**src/rtl/sq_acc_pkg.sv**
```systemverilog
// Shared types, widths and the saturating adder for the sum-of-squares stage.
package sq_acc_pkg;

  localparam int IN_W  = 3;
  localparam int SQ_W  = 6;
  localparam int MAX_W = 16;

  typedef enum logic {
    ACCUM = 1'b0,
    HOLD  = 1'b1
  } state_t;

  typedef struct packed {
    logic             ovf;
    logic [MAX_W-1:0] sum;
  } sat_t;

  // Adds two non-negative values and clamps the result to (2^width)-1.
  // The ovf bit reports that clamping happened.
  function automatic sat_t sat_add(input logic [MAX_W-1:0] acc,
                                   input logic [MAX_W-1:0] sq,
                                   input int               width);
    logic [MAX_W:0] s;
    logic [MAX_W:0] lim;
    sat_t           r;
    s   = {1'b0, acc} + {1'b0, sq};
    lim = ({{MAX_W{1'b0}}, 1'b1} << width) - {{MAX_W{1'b0}}, 1'b1};
    if (s > lim) begin
      r.ovf = 1'b1;
      r.sum = lim[MAX_W-1:0];
    end else begin
      r.ovf = 1'b0;
      r.sum = s[MAX_W-1:0];
    end
    return r;
  endfunction

endpackage

```
**src/rtl/sq_accumulator_if.sv**
```systemverilog
// Operand input and result output handshakes of the sum-of-squares stage.
interface sq_accumulator_if
  import sq_acc_pkg::*;
#(
  parameter int ACC_W = 8
);

  logic             in_valid;
  logic             in_ready;
  logic [IN_W-1:0]  in_data;
  logic             out_valid;
  logic             out_ready;
  logic [ACC_W-1:0] out_sum;
  logic             out_ovf;

  // Producer of operands and consumer of results.
  modport master (
    output in_valid, in_data, out_ready,
    input  in_ready, out_valid, out_sum, out_ovf
  );

  // The accumulator stage itself.
  modport slave (
    input  in_valid, in_data, out_ready,
    output in_ready, out_valid, out_sum, out_ovf
  );

endinterface

```
**src/rtl/sq_accumulator_sq3_lut.sv**
```systemverilog
// Combinational 3-bit to 6-bit squarer implemented as a lookup table.
module sq3_lut
  import sq_acc_pkg::*;
(
  input  logic [IN_W-1:0] a,
  output logic [SQ_W-1:0] sq
);

  // Table lookup of a*a.
  always_comb begin
    sq = '0;
    case (a)
      3'd0:    sq = 6'd0;
      3'd1:    sq = 6'd1;
      3'd2:    sq = 6'd4;
      3'd3:    sq = 6'd9;
      3'd4:    sq = 6'd16;
      3'd5:    sq = 6'd25;
      3'd6:    sq = 6'd36;
      3'd7:    sq = 6'd49;
      default: sq = 6'd0;
    endcase
  end

endmodule

```
**src/rtl/sq_accumulator.sv**
```systemverilog
// Accumulates the squares of N_TERMS operands into a saturating sum and
// presents each frame result on a valid/ready output before rearming.
module sq_accumulator
  import sq_acc_pkg::*;
#(
  parameter int N_TERMS = 4,
  parameter int ACC_W   = 8,
  parameter int CNT_W   = 8
) (
  input  logic             clk,
  input  logic             rst,
  input  logic             clr,
  sq_accumulator_if.slave  bus,
  output logic [CNT_W-1:0] term_cnt
);

  state_t           state;
  state_t           state_nxt;
  logic [ACC_W-1:0] acc;
  logic [ACC_W-1:0] acc_d;
  logic             ovf;
  logic             ovf_d;
  logic [CNT_W-1:0] cnt_d;
  logic             load;
  logic             armed;

  logic [SQ_W-1:0]  sq;
  sat_t             add_res;
  logic [ACC_W-1:0] acc_nxt;
  logic             ovf_nxt;
  logic             in_fire;
  logic             out_fire;
  logic             last;

  sq3_lut u_lut (
    .a  (bus.in_data),
    .sq (sq)
  );

  assign add_res  = sat_add(MAX_W'(acc), MAX_W'(sq), ACC_W);
  assign acc_nxt  = add_res.sum[ACC_W-1:0];
  assign ovf_nxt  = ovf | add_res.ovf;

  // in_ready stays low until the first clock edge after reset release.
  assign bus.in_ready  = armed && (state == ACCUM);
  assign bus.out_valid = (state == HOLD);
  assign in_fire       = bus.in_valid && bus.in_ready;
  assign out_fire      = bus.out_valid && bus.out_ready;
  assign last          = (term_cnt == CNT_W'(N_TERMS - 1));

  // Next-state and datapath update; clr overrides both handshakes.
  always_comb begin
    state_nxt = state;
    acc_d     = acc;
    ovf_d     = ovf;
    cnt_d     = term_cnt;
    load      = 1'b0;
    if (clr) begin
      state_nxt = ACCUM;
      acc_d     = '0;
      ovf_d     = 1'b0;
      cnt_d     = '0;
    end else begin
      case (state)
        ACCUM: begin
          if (in_fire) begin
            acc_d = acc_nxt;
            ovf_d = ovf_nxt;
            cnt_d = term_cnt + CNT_W'(1);
            if (last) begin
              load      = 1'b1;
              state_nxt = HOLD;
            end
          end
        end
        HOLD: begin
          if (out_fire) begin
            state_nxt = ACCUM;
            acc_d     = '0;
            ovf_d     = 1'b0;
            cnt_d     = '0;
          end
        end
        default: state_nxt = ACCUM;
      endcase
    end
  end

  // State register plus the one-shot arming flag for in_ready.
  always_ff @(posedge clk or posedge rst) begin
    if (rst) begin
      state <= ACCUM;
      armed <= 1'b0;
    end else begin
      state <= state_nxt;
      armed <= 1'b1;
    end
  end

  // Running sum, sticky overflow and term counter.
  always_ff @(posedge clk or posedge rst) begin
    if (rst) begin
      acc      <= '0;
      ovf      <= 1'b0;
      term_cnt <= '0;
    end else begin
      acc      <= acc_d;
      ovf      <= ovf_d;
      term_cnt <= cnt_d;
    end
  end

  // Result registers: loaded on the last operand, held otherwise.
  always_ff @(posedge clk or posedge rst) begin
    if (rst) begin
      bus.out_sum <= '0;
      bus.out_ovf <= 1'b0;
    end else if (load) begin
      bus.out_sum <= acc_nxt;
      bus.out_ovf <= ovf_nxt;
    end
  end

endmodule

```
**src/flat_wrapper.sv**
```systemverilog
// flat-port wrapper written by rule: the top's interface ports become plain ports
module sq_accumulator_flat import sq_acc_pkg::*;
#(
  parameter int N_TERMS = 4,
  parameter int ACC_W   = 8,
  parameter int CNT_W   = 8
)
  (clk, rst, clr, term_cnt, bus_in_valid, bus_in_data, bus_out_ready, bus_in_ready, bus_out_valid, bus_out_sum, bus_out_ovf);
  sq_accumulator_if #(.ACC_W(ACC_W)) bus_i ();
  input  logic clk;
  input  logic rst;
  input  logic clr;
  output logic [CNT_W-1:0] term_cnt;
  input wire logic [$bits(bus_i.in_valid)-1:0] bus_in_valid;
  input wire logic [$bits(bus_i.in_data)-1:0] bus_in_data;
  input wire logic [$bits(bus_i.out_ready)-1:0] bus_out_ready;
  output wire logic [$bits(bus_i.in_ready)-1:0] bus_in_ready;
  output wire logic [$bits(bus_i.out_valid)-1:0] bus_out_valid;
  output wire logic [$bits(bus_i.out_sum)-1:0] bus_out_sum;
  output wire logic [$bits(bus_i.out_ovf)-1:0] bus_out_ovf;
  assign bus_i.in_valid = bus_in_valid;
  assign bus_i.in_data = bus_in_data;
  assign bus_i.out_ready = bus_out_ready;
  assign bus_in_ready = bus_i.in_ready;
  assign bus_out_valid = bus_i.out_valid;
  assign bus_out_sum = bus_i.out_sum;
  assign bus_out_ovf = bus_i.out_ovf;
  sq_accumulator #(.N_TERMS(N_TERMS), .ACC_W(ACC_W), .CNT_W(CNT_W)) u_core (.clk(clk), .rst(rst), .clr(clr), .bus(bus_i), .term_cnt(term_cnt));
endmodule
```
**config.mk**
```make
export PLATFORM = asap7
export DESIGN_NAME = sq_accumulator_flat
export DESIGN_NICKNAME = d
export VERILOG_FILES = /design/src/rtl/sq_acc_pkg.sv /design/src/rtl/sq_accumulator_if.sv /design/src/rtl/sq_accumulator_sq3_lut.sv /design/src/rtl/sq_accumulator.sv /design/src/flat_wrapper.sv
export SDC_FILE = /design/constraint.sdc
export NUM_CORES = 1
export LEC_CHECK = 0
export BUFFER_PORTS_ARGS = -buffer_cell BUFx3_ASAP7_75t_R
export CAP_MARGIN = 20
export CORE_UTILIZATION = 35
export CORNER = WC
export CTS_BUF_LIST = BUFx8_ASAP7_75t_R
export DETAILED_ROUTE_END_ITERATION = 16
export SYNTH_ARGS = -nofsm -noshare
export SYNTH_HDL_FRONTEND = slang
export SYNTH_HIERARCHICAL = 1
export SYNTH_MINIMUM_KEEP_SIZE = 0
export SYNTH_SLANG_ARGS = --single-unit
```
**constraint.sdc**
```tcl
# times in ps, capacitances in fF
create_clock -name clk -period 1390 [get_ports clk]
set_input_delay 139 -clock clk [delete_from_list [all_inputs] [get_ports clk]]
set_output_delay 139 -clock clk [all_outputs]
set_load 0.5 [all_outputs]
```
; Word-level counts from Yosys, hierarchy flattened
; Memories as Yosys holds them, arrays and structs flattened.
; Index checks and enable logic that the tools add are counted.
[totals]
register_bits = 28
romBits = 40
inputBits = 8
elab_cells = 39
memories = 1
[classes]
n_addsub = 2
order_cmp = 1
n_eq_ne = 3
mux = 19
n_bitwise = 2
n_reduce_logical = 4
[memory_table]
columns = name, depth, word_bits, rd, rd_ports_with_merged_regs, write_ports, line
row1 = (name not given), 8, 5, 1, 0, 0, sq_accumulator_sq3_lut.sv:12  ; case (a)
[op_table]
columns = cell, count
row1 = 2-to-1 mux 8 bit, 5
row2 = case mux 8 bit (2 select lines), 2
row3 = > comparator 17 x 8 -> 1 bit (second input constant), 1
row4 = 2-to-1 mux 17 bit, 1
row5 = adder 8 x 6 -> 9 bit, 1
row6 = 2-to-1 mux 1 bit, 9
row7 = adder 8 x 1 -> 8 bit (second input constant), 1
row8 = equality test 8 x 2 -> 1 bit (second input constant), 1
row9 = case mux 1 bit (2 select lines), 2
row10 = logical AND 1 bit, 3
row11 = != test 3 x 2 -> 1 bit (second input constant), 1
row12 = != test 3 bit (second input constant), 1
row13 = AND reduction 2 bit, 1
row14 = inverter 1 bit, 1
row15 = OR 1 bit, 1

; Logic depth before layout (Yosys ltp)
; Gate-level depths: netlist (run 1).
; An unclocked memory read counts as a cell.
[depth]
word_depth = 8
depth_mapped = 9
depth_no_buf = 8

; Modules after synthesis
; Netlist (run 1), hierarchy kept.
[by_module_without_submodules]
columns = module, instances, cells_each, area_each_um2, seq_area_each_um2
row1 = sq_accumulator, 1, 193, 27.265, 10.614
row2 = sq3_lut, 1, 9, 0.831, 0.000

; Worst setup path after synthesis (run 1)
; Ideal clock, no wire load.
[synth_path]
path_kind = input port to flip-flop
from = input bus_in_data[2]
to = register u_core.ovf
setup_time_ps = 37.1
arrival_ps = 478.6
required_time_ps = 1352.9
slack_ps = 874.4
path_stages = 9
path_cell_list = XOR2x1 AND2x4 XOR2x2 OR2x2 OA33x2 BUFx6f BUFx3 OR3x1 AOI21x1
[synth_between]
elab_chain_cells = 8
[synth_lines]
columns = element, line
row1 = from (decl), flat_wrapper.sv:15  ; input wire logic [$bits(bus_i.in_data)-1:0] bus_in_data;
row2 = memory (8 x 5 bit), n/a
row3 = via u_core.sq[3], sq_accumulator.sv:27  ; logic [SQ_W-1:0] sq;
row4 = adder 8 x 6 -> 9 bit, sq_acc_pkg.sv:26  ; s = {1'b0, acc} + {1'b0, sq};
row5 = > comparator 17 x 8 -> 1 bit, sq_acc_pkg.sv:28  ; if (s > lim) begin
row6 = 2-to-1 mux 17 bit, sq_acc_pkg.sv:28
row7 = OR 1 bit, sq_accumulator.sv:42  ; assign ovf_nxt = ovf | add_res.ovf;
row8 = 2-to-1 mux 1 bit, sq_accumulator.sv:66  ; if (in_fire) begin
row9 = case mux 1 bit (2 select lines), sq_accumulator.sv:64  ; case (state)
row10 = 2-to-1 mux 1 bit, sq_accumulator.sv:58  ; if (clr) begin
row11 = to (signal assigned), sq_accumulator.sv:108  ; ovf <= ovf_d;
row12 = to (decl), sq_accumulator.sv:21  ; logic ovf;
; The timed path passes the listed nets, and every way through them passes these cells. The select of a mux whose other input is x is not followed.
; A chain may end at the register's enable or synchronous reset.

; Worst setup path in the final report (run 1)
[layout_path]
from = register u_core.acc[0]
to = register, netlist name u_core/bus.out_sum[4]
[layout_between]
elab_chain_cells = 3
[layout_lines]
columns = element, line
row1 = from (decl), sq_accumulator.sv:19  ; logic [ACC_W-1:0] acc;
row2 = from (signal assigned), sq_accumulator.sv:103  ; acc <= '0;
row3 = from (signal assigned), sq_accumulator.sv:107  ; acc <= acc_d;
row4 = adder 8 x 6 -> 9 bit *, sq_acc_pkg.sv:26
row5 = > comparator 17 x 8 -> 1 bit, sq_acc_pkg.sv:28
row6 = 2-to-1 mux 17 bit *, sq_acc_pkg.sv:28
; Every way passes the cells marked *; elsewhere a longest branch is shown, timed or not.

==> results of run 1 <==
[per-layer routing]
layer	global-route usage [%]	vias up	routed length (µm)	part of all wire, %
M1	-	746	-	-
M6	0	0	0	0
M4	1.10	25	27	5.5
M3	10.2	82	243	50
M5	2.59	0	25	5.1
M7	0	-	0	0
M2	11.3	1024	192	39
[power by group through the flow]
stage | logic (mW) | clock network (mW) | registers (mW)
6_report | 0.00985 | 0.0133 | 0.0147
2_1_floorplan | 0.00775 | 0 | 0.0150
5_1_grt | 0.0104 | 0.0142 | 0.0148
3_3_place_gp | 0.00986 | 0 | 0.0151
4_1_cts | 0.00991 | 0.0135 | 0.0148
3_5_place_dp | 0.00990 | 0 | 0.0151
[cells by family (layout without fill, tap and decap cells)]
kind of cell | after synthesis | after routing | synth area share [%]
buf+inv | 44 | 66 | 8.20
compound gates | 57 | 57 | 25.3
xor+xnor | 14 | 14 | 8.04
other cells | 2 | 30 | 0.311
flops | 28 | 28 | 37.8
fa+ha+maj | 3 | 3 | 1.66
simple gates | 54 | 54 | 18.7
[worst register-to-register path, stage by stage, from the launching register on]
cell         delay [ps]
DFFASRHQNx1         117
INVx1                36
NAND2x1              23
FAx1                 49
MAJx2                53
AO21x1               38
XNOR2x2              57
OA211x2              58
AOI21x1              21
[flip-flops by register name (all words and copies together), names as in the netlist]
signal / count
u_core/bus.out_ovf: 1
u_core/bus.out_sum: 8
u_core/acc: 8
u_core/ovf: 1
u_core/term_cnt: 8
u_core/bus.out_valid: 1
u_core/armed: 1
[cells in the mapped netlist, types with 2 or more instances]
master,count,area share [%]
DFFASRHQNx1,28,38
OA211x2,7,2.9
AND3x1,11,3.4
XNOR2x2,9,5.1
OA22x2,3,1.6
AND2x2,9,2.8
XOR2x2,4,2.3
OAI22x1,7,3.6
AND4x1,3,1.1
OR2x2,4,1.2
INVx1,33,5.1
OR3x1,2,0.62
BUFx2,7,1.8
INVx2,2,0.42
MAJx2,2,0.93
OA21x2,7,2.5
AO211x2,2,1.7
OAI21x1,3,1.2
AO22x1,2,0.93
AOI21x1,12,5.0
AO21x1,8,2.5
NAND2x1,12,3.7
NOR2x1,6,1.9
OR5x1,2,0.83
[path summary, 6_finish.rpt]
path / from / to / slack, ps / cells past startpoint
worst max-delay path: u_core/acc[0] / u_core/bus.out_sum[4] / 907 / 8
worst min-delay path: u_core/bus.out_sum[3] / u_core/bus.out_sum[3] / 83 / 1
worst max register to register: u_core/acc[0] / u_core/bus.out_sum[4] / 907 / 8
worst min register to register: u_core/bus.out_sum[3] / u_core/bus.out_sum[3] / 83 / 1
max in group asynchronous: rst / u_core/acc[2] / 1212 / 3
min in group asynchronous: rst / u_core/bus.out_sum[7] / 139 / 3
[final cells by class]
class / instances / area (µm²) / area share (%)
Multi-Input combinational cell: 128 / 15.1 / 45.1
Sequential cell: 28 / 10.6 / 31.7
Timing Repair Buffer: 27 / 2.35 / 7.01
Tap cell: 64 / 1.87 / 5.57
Inverter: 35 / 1.56 / 4.66
Tie cell: 30 / 1.31 / 3.92
Clock buffer: 4 / 0.700 / 2.09
==> run_results.csv, run 1 <==
group,metric,value,unit
clock_network,post_cts_resized,0,
setup_path,required,1426,ps
floorplanning,io_pins,27,
clock_network,path_clk_slew,27,ps
routing,wirelength,488,µm
power,power.density,1130,nW/µm²
routing,firstDrtPassIters,4,
timing,min_period,483,ps
power,comb_power_share,26.0,%
run,drv_cap,0,
timing,drv_slew,0,
routing,avgViaCountPerCell,5.94,
timing,slew_headroom,34.7,%
placement,dp_cells,312,
outcome,outcome,"finished, final reports clean",
synthesis,synth-seq-area-share,37.8,%
power,power.share.clock,35.0,%
setup_path,crit_family,"flip-flops",
routing,drc,0,
min_path,hold_class,"flip-flop to flip-flop",
setup_path,critPathKind,"flip-flop to flip-flop",
timing,holdWs,83.1,ps
cells_and_area,nNetsFinal,262,
clock_network,clk_latency,66,ps
timing,setup_viol,0,
clock_network,cts_num_sinks,28,
setup_path,critPathMaxFanout,4,
synthesis,async_reset_ff_share,100,%
clock_network,cts_hold_buf,0,
cells_and_area,area_growth,19.2,%
synthesis,synth-seq-cells,28,
setup_path,slowest_stage,"DFFASRHQNx1",
power,ir_drop,0.000381,V
timing,skew,3.13,ps
global_routing,grt_overflow,0,
clock_network,cts-htree-levels,1,
placement,place_area,32.8,µm²
synthesis,yosysWarnings,34,
power,total_power,0.0378,mW
global_routing,grt_pass1_vias,1777,
cells_and_area,layout_common_cells,"33 x INVx1, 29 x TIEHIx1, 28 x DFFASRHQNx1",
floorplanning,dieArea,120,µm²
clock_network,postCtsSetupRepairBufs,0,
setup_path,endpoint_kind,"flip-flop",
clock_network,cts_root_buf,"BUFx8",
synthesis,synth_cell_types,41,
cells_and_area,n_fill_cell,433,
synthesis,synthFlopType,"DFFASRHQNx1",
floorplanning,row_count,32,
floorplanning,die_h,11.0,µm
floorplanning,coreArea,77.0,µm²
power,power_switching,0.0112,mW
placement,pre_cts_ws,832,ps
timing,max_freq,2070,MHz
timing,hold_violations,0,
timing,tns,0,ps
synthesis,synthCells,202,
placement,place.gp.congestion,0.546,
placement,hpwl,393,µm
floorplanning,die_w,11.0,µm
power,power.leakage,355,nW
synthesis,synthesis.area,28.1,µm²
power,p_sw_share,29.7,%
setup_path,path_buf_inv,1,
routing,post_drt_wl_per_cell,1.54,µm
clock_network,numCtsBuffers,3,
setup_path,crit_chain,"INVx1 > NAND2x1 > FAx1 > MAJx2 > AO21x1 > XNOR2x2 > OA211x2 > AOI21x1",
timing,worst_slack,907,ps
cells_and_area,finalCoreUtilization,43.5,%
timing,timing.final.crit_share,34.7,%
routing,num_vias,1877,
cells_and_area,n_antenna_cell,0,
power,p_int,0.0263,mW
setup_path,cp-start-kind,"flip-flop",
setup_path,arrival,519,ps
cells_and_area,final_common_cell,"INVx1",
synthesis,syn_avg_cell_area,0.139,µm²
placement,port_buffers,26,
timing,tightest_slew,209,ps
clock_network,cts_tree,"built",
timing,rsz0062_at_grt,"false",
cells_and_area,fin_cells,316,
cells_and_area,drive_gt1_share,33.7,%
routing,detail-route-antenna-nets,0,
global_routing,grt_max_degree,29,
routing,drt_iter0_drc,28,
power,share_seq_of_total_power,38.9,%
clock_network,clk_path_buf_depth,2,
setup_path,slowest_delay,117,ps
global_routing,grt_usage,5.16,%
cells_and_area,fin_area,33.5,µm²
floorplanning,initial_utilization,36.5,%
global_routing,grt_first_pass_wirelength,805,µm
Power figures use the tool's default switching activity.
==> inputs of run 2 (changes only) <==
==> constraint.sdc (replaced) <==
# times in ps, capacitances in fF
create_clock -name clk -period 450 [get_ports clk]
set_input_delay 45 -clock clk [delete_from_list [all_inputs] [get_ports clk]]
set_output_delay 45 -clock clk [all_outputs]
set_load 0.5 [all_outputs]
==> run_results.csv, run 2 (synthesized netlist as in run 1, its figures left out) <==
group,metric,value,unit
outcome,outcome,"finished, final reports clean",
global_routing,grt_usage,5.17,%
floorplanning,dieArea,120,µm²
cells_and_area,finalCoreUtilization,45.7,%
timing,slew_headroom,34.0,%
setup_path,r2r-start,"u_core/acc[0]",
setup_path,rrSetupSlack,13,ps
timing,tightest_slew,211,ps
timing,setup_viol,0,
clock_network,cts_root_buf,"BUFx8",
setup_path,endpoint_kind,"flip-flop",
timing,drv_slew,0,
routing,m4_wirelength,20,µm
global_routing,grt_max_degree,18,
run,drv_cap,0,
routing,route.m3.wl,258,µm
floorplanning,die_h,11.0,µm
cells_and_area,final_common_cell,"INVx1",
placement,hpwl,421,µm
setup_path,path_buf_inv,1,
global_routing,grt_first_pass_wirelength,811,µm
placement,place_area,34.3,µm²
min_path,holdCritStartpoint,"clr",
placement,port_buffers,26,
min_path,hold_class,"primary input to flip-flop",
clock_network,cts_tree,"built",
clock_network,numCtsBuffers,3,
setup_path,crit_family,"compound AO/OA/AOI/OAI gates",
floorplanning,initial_utilization,36.5,%
setup_path,critPathMaxFanout,2,
setup_path,reg2reg_depth,8,
floorplanning,die_w,11.0,µm
timing,max_freq,2290,MHz
timing,rsz0062_at_grt,"true",
min_path,worstHoldPathCells,3,
clock_network,cts-htree-levels,1,
timing,skew,2.81,ps
setup_path,r2r-end,"u_core/bus.out_sum[4]",
setup_path,slowest_delay,101,ps
power,ir_drop,0.00120,V
cells_and_area,nNetsFinal,284,
setup_path,slowest_stage,"DFFASRHQNx1",
clock_network,clk_latency,65,ps
clock_network,clk_path_buf_depth,2,
routing,drt_iter0_drc,29,
routing,num_vias,1995,
cells_and_area,layout_common_cells,"32 x INVx1, 29 x TIEHIx1, 28 x DFFASRHQNx1",
power,power.leakage,387,nW
setup_path,critPathKind,"flip-flop to flip-flop",
floorplanning,row_count,32,
min_path,whs_endpoint,"u_core/acc[7]",
cells_and_area,fin_area,35.2,µm²
routing,drc,0,
routing,wirelength,518,µm
timing,min_period,437,ps
clock_network,cts_num_sinks,28,
setup_path,required,488,ps
routing,drt-m2-wl,221,µm
placement,dp_cells,332,
placement,place.gp.congestion,0.531,
cells_and_area,n_antenna_cell,0,
timing,hold_violations,0,
setup_path,cp-start-kind,"flip-flop",
global_routing,grt_overflow,0,
routing,post_drt_wl_per_cell,1.53,µm
global_routing,grt_pass1_vias,1785,
floorplanning,coreArea,77.0,µm²
cells_and_area,reg.largest.list,"u_core/acc: 8 flops, u_core/bus.out_sum: 8 flops, u_core/term_cnt: 8 flops",
cells_and_area,drive_gt1_share,39.4,%
routing,detail-route-antenna-nets,0,
cells_and_area,fin_cells,338,
power,power.density,3370,nW/µm²
timing,holdWs,18.7,ps
timing,timing.final.crit_share,97.1,%
clock_network,cts_hold_buf,0,
setup_path,crit_chain,"INVx2 > NAND2x1 > FAx1 > MAJx2 > AO21x1 > XNOR2x2 > OA211x2 > AOI21x1",
routing,avgViaCountPerCell,5.90,
setup_path,arrival,475,ps
power,total_power,0.118,mW
clock_network,path_clk_slew,27,ps
cells_and_area,area_growth,25.3,%
floorplanning,io_pins,27,
routing,firstDrtPassIters,2,
==> run 2: cell types whose count changed in the layout (fill, tap and decap cells not counted), sizes merged <==
| cell | delta |
|---|---|
| OA33 | +1 |
| BUF | +21 |
==> run 2: metrics by stage <==
| stage | setup TNS (ps) | setup slack [ps] |
|---|---|---|
| after floorplan | -14.5 | -12.6 |
| after global placement | 0 | 3.78 |
| after detailed placement | 0 | 2.94 |
| after CTS | 0 | 0.0937 |
| after global routing | -1.06 | -1.06 |
| final | 0 | 12.9 |
==> run 2: final cells by class <==
class                   instances  area (µm²)
clock buffers                   4       0.700
fillers                       438        41.8
inverters                      35        1.57
multi-input cells             129        15.2
flip-flops and latches         28        10.6
well taps                      64        1.87
tie cells                      30        1.31
repair buffers                 48        3.89
==> run 2: repair_timing <==
item	CTS	global route
setup endpoints to repair	0	12
setup buffers	0	1
resized for setup	0	1
==> run 2: where the power goes <==
| part | internal [mW] | total [mW] | switching, mW | leakage [nW] |
|---|---|---|---|---|
| clock | 0.0237 | 0.0409 | 0.0172 | 13.2 |
| combinational | 0.0162 | 0.0325 | 0.0160 | 312 |
| sequential | 0.0430 | 0.0451 | 0.00204 | 62.0 |
==> run 2: metal layers <==
layer  up-vias  GRT usage [%]  part of all wire, %
M5           0           1.76                  3.3
M4          20          0.964                  3.9
M6           0              0                    0
M1         795              -                    -
M2        1113           12.2                   43
M3          67           10.2                   50
M7           -              0                    0
==> run 2: how the worst max path moves through the flow <==
stage,start,to,slack [ps],cells after the start
after detailed placement,u_core/acc[1],u_core/bus.out_sum[4],3,6
final,u_core/acc[0],u_core/bus.out_sum[4],13,8
after global placement,u_core/acc[1],u_core/bus.out_sum[4],4,6
after CTS,u_core/acc[1],u_core/bus.out_sum[4],0.09,6
after global routing,u_core/acc[0],u_core/bus.out_sum[4],-1,8
after floorplan,u_core/acc[0],u_core/bus.out_sum[4],-13,8
==> run 2: worst reg2reg max path, stage by stage (launching register included) <==
cell and delay [ps]:
DFFASRHQNx1 101, INVx2 22, NAND2x1 20, FAx1 44
MAJx2 51, AO21x1 38, XNOR2x2 57, OA211x2 57
AOI21x1 20
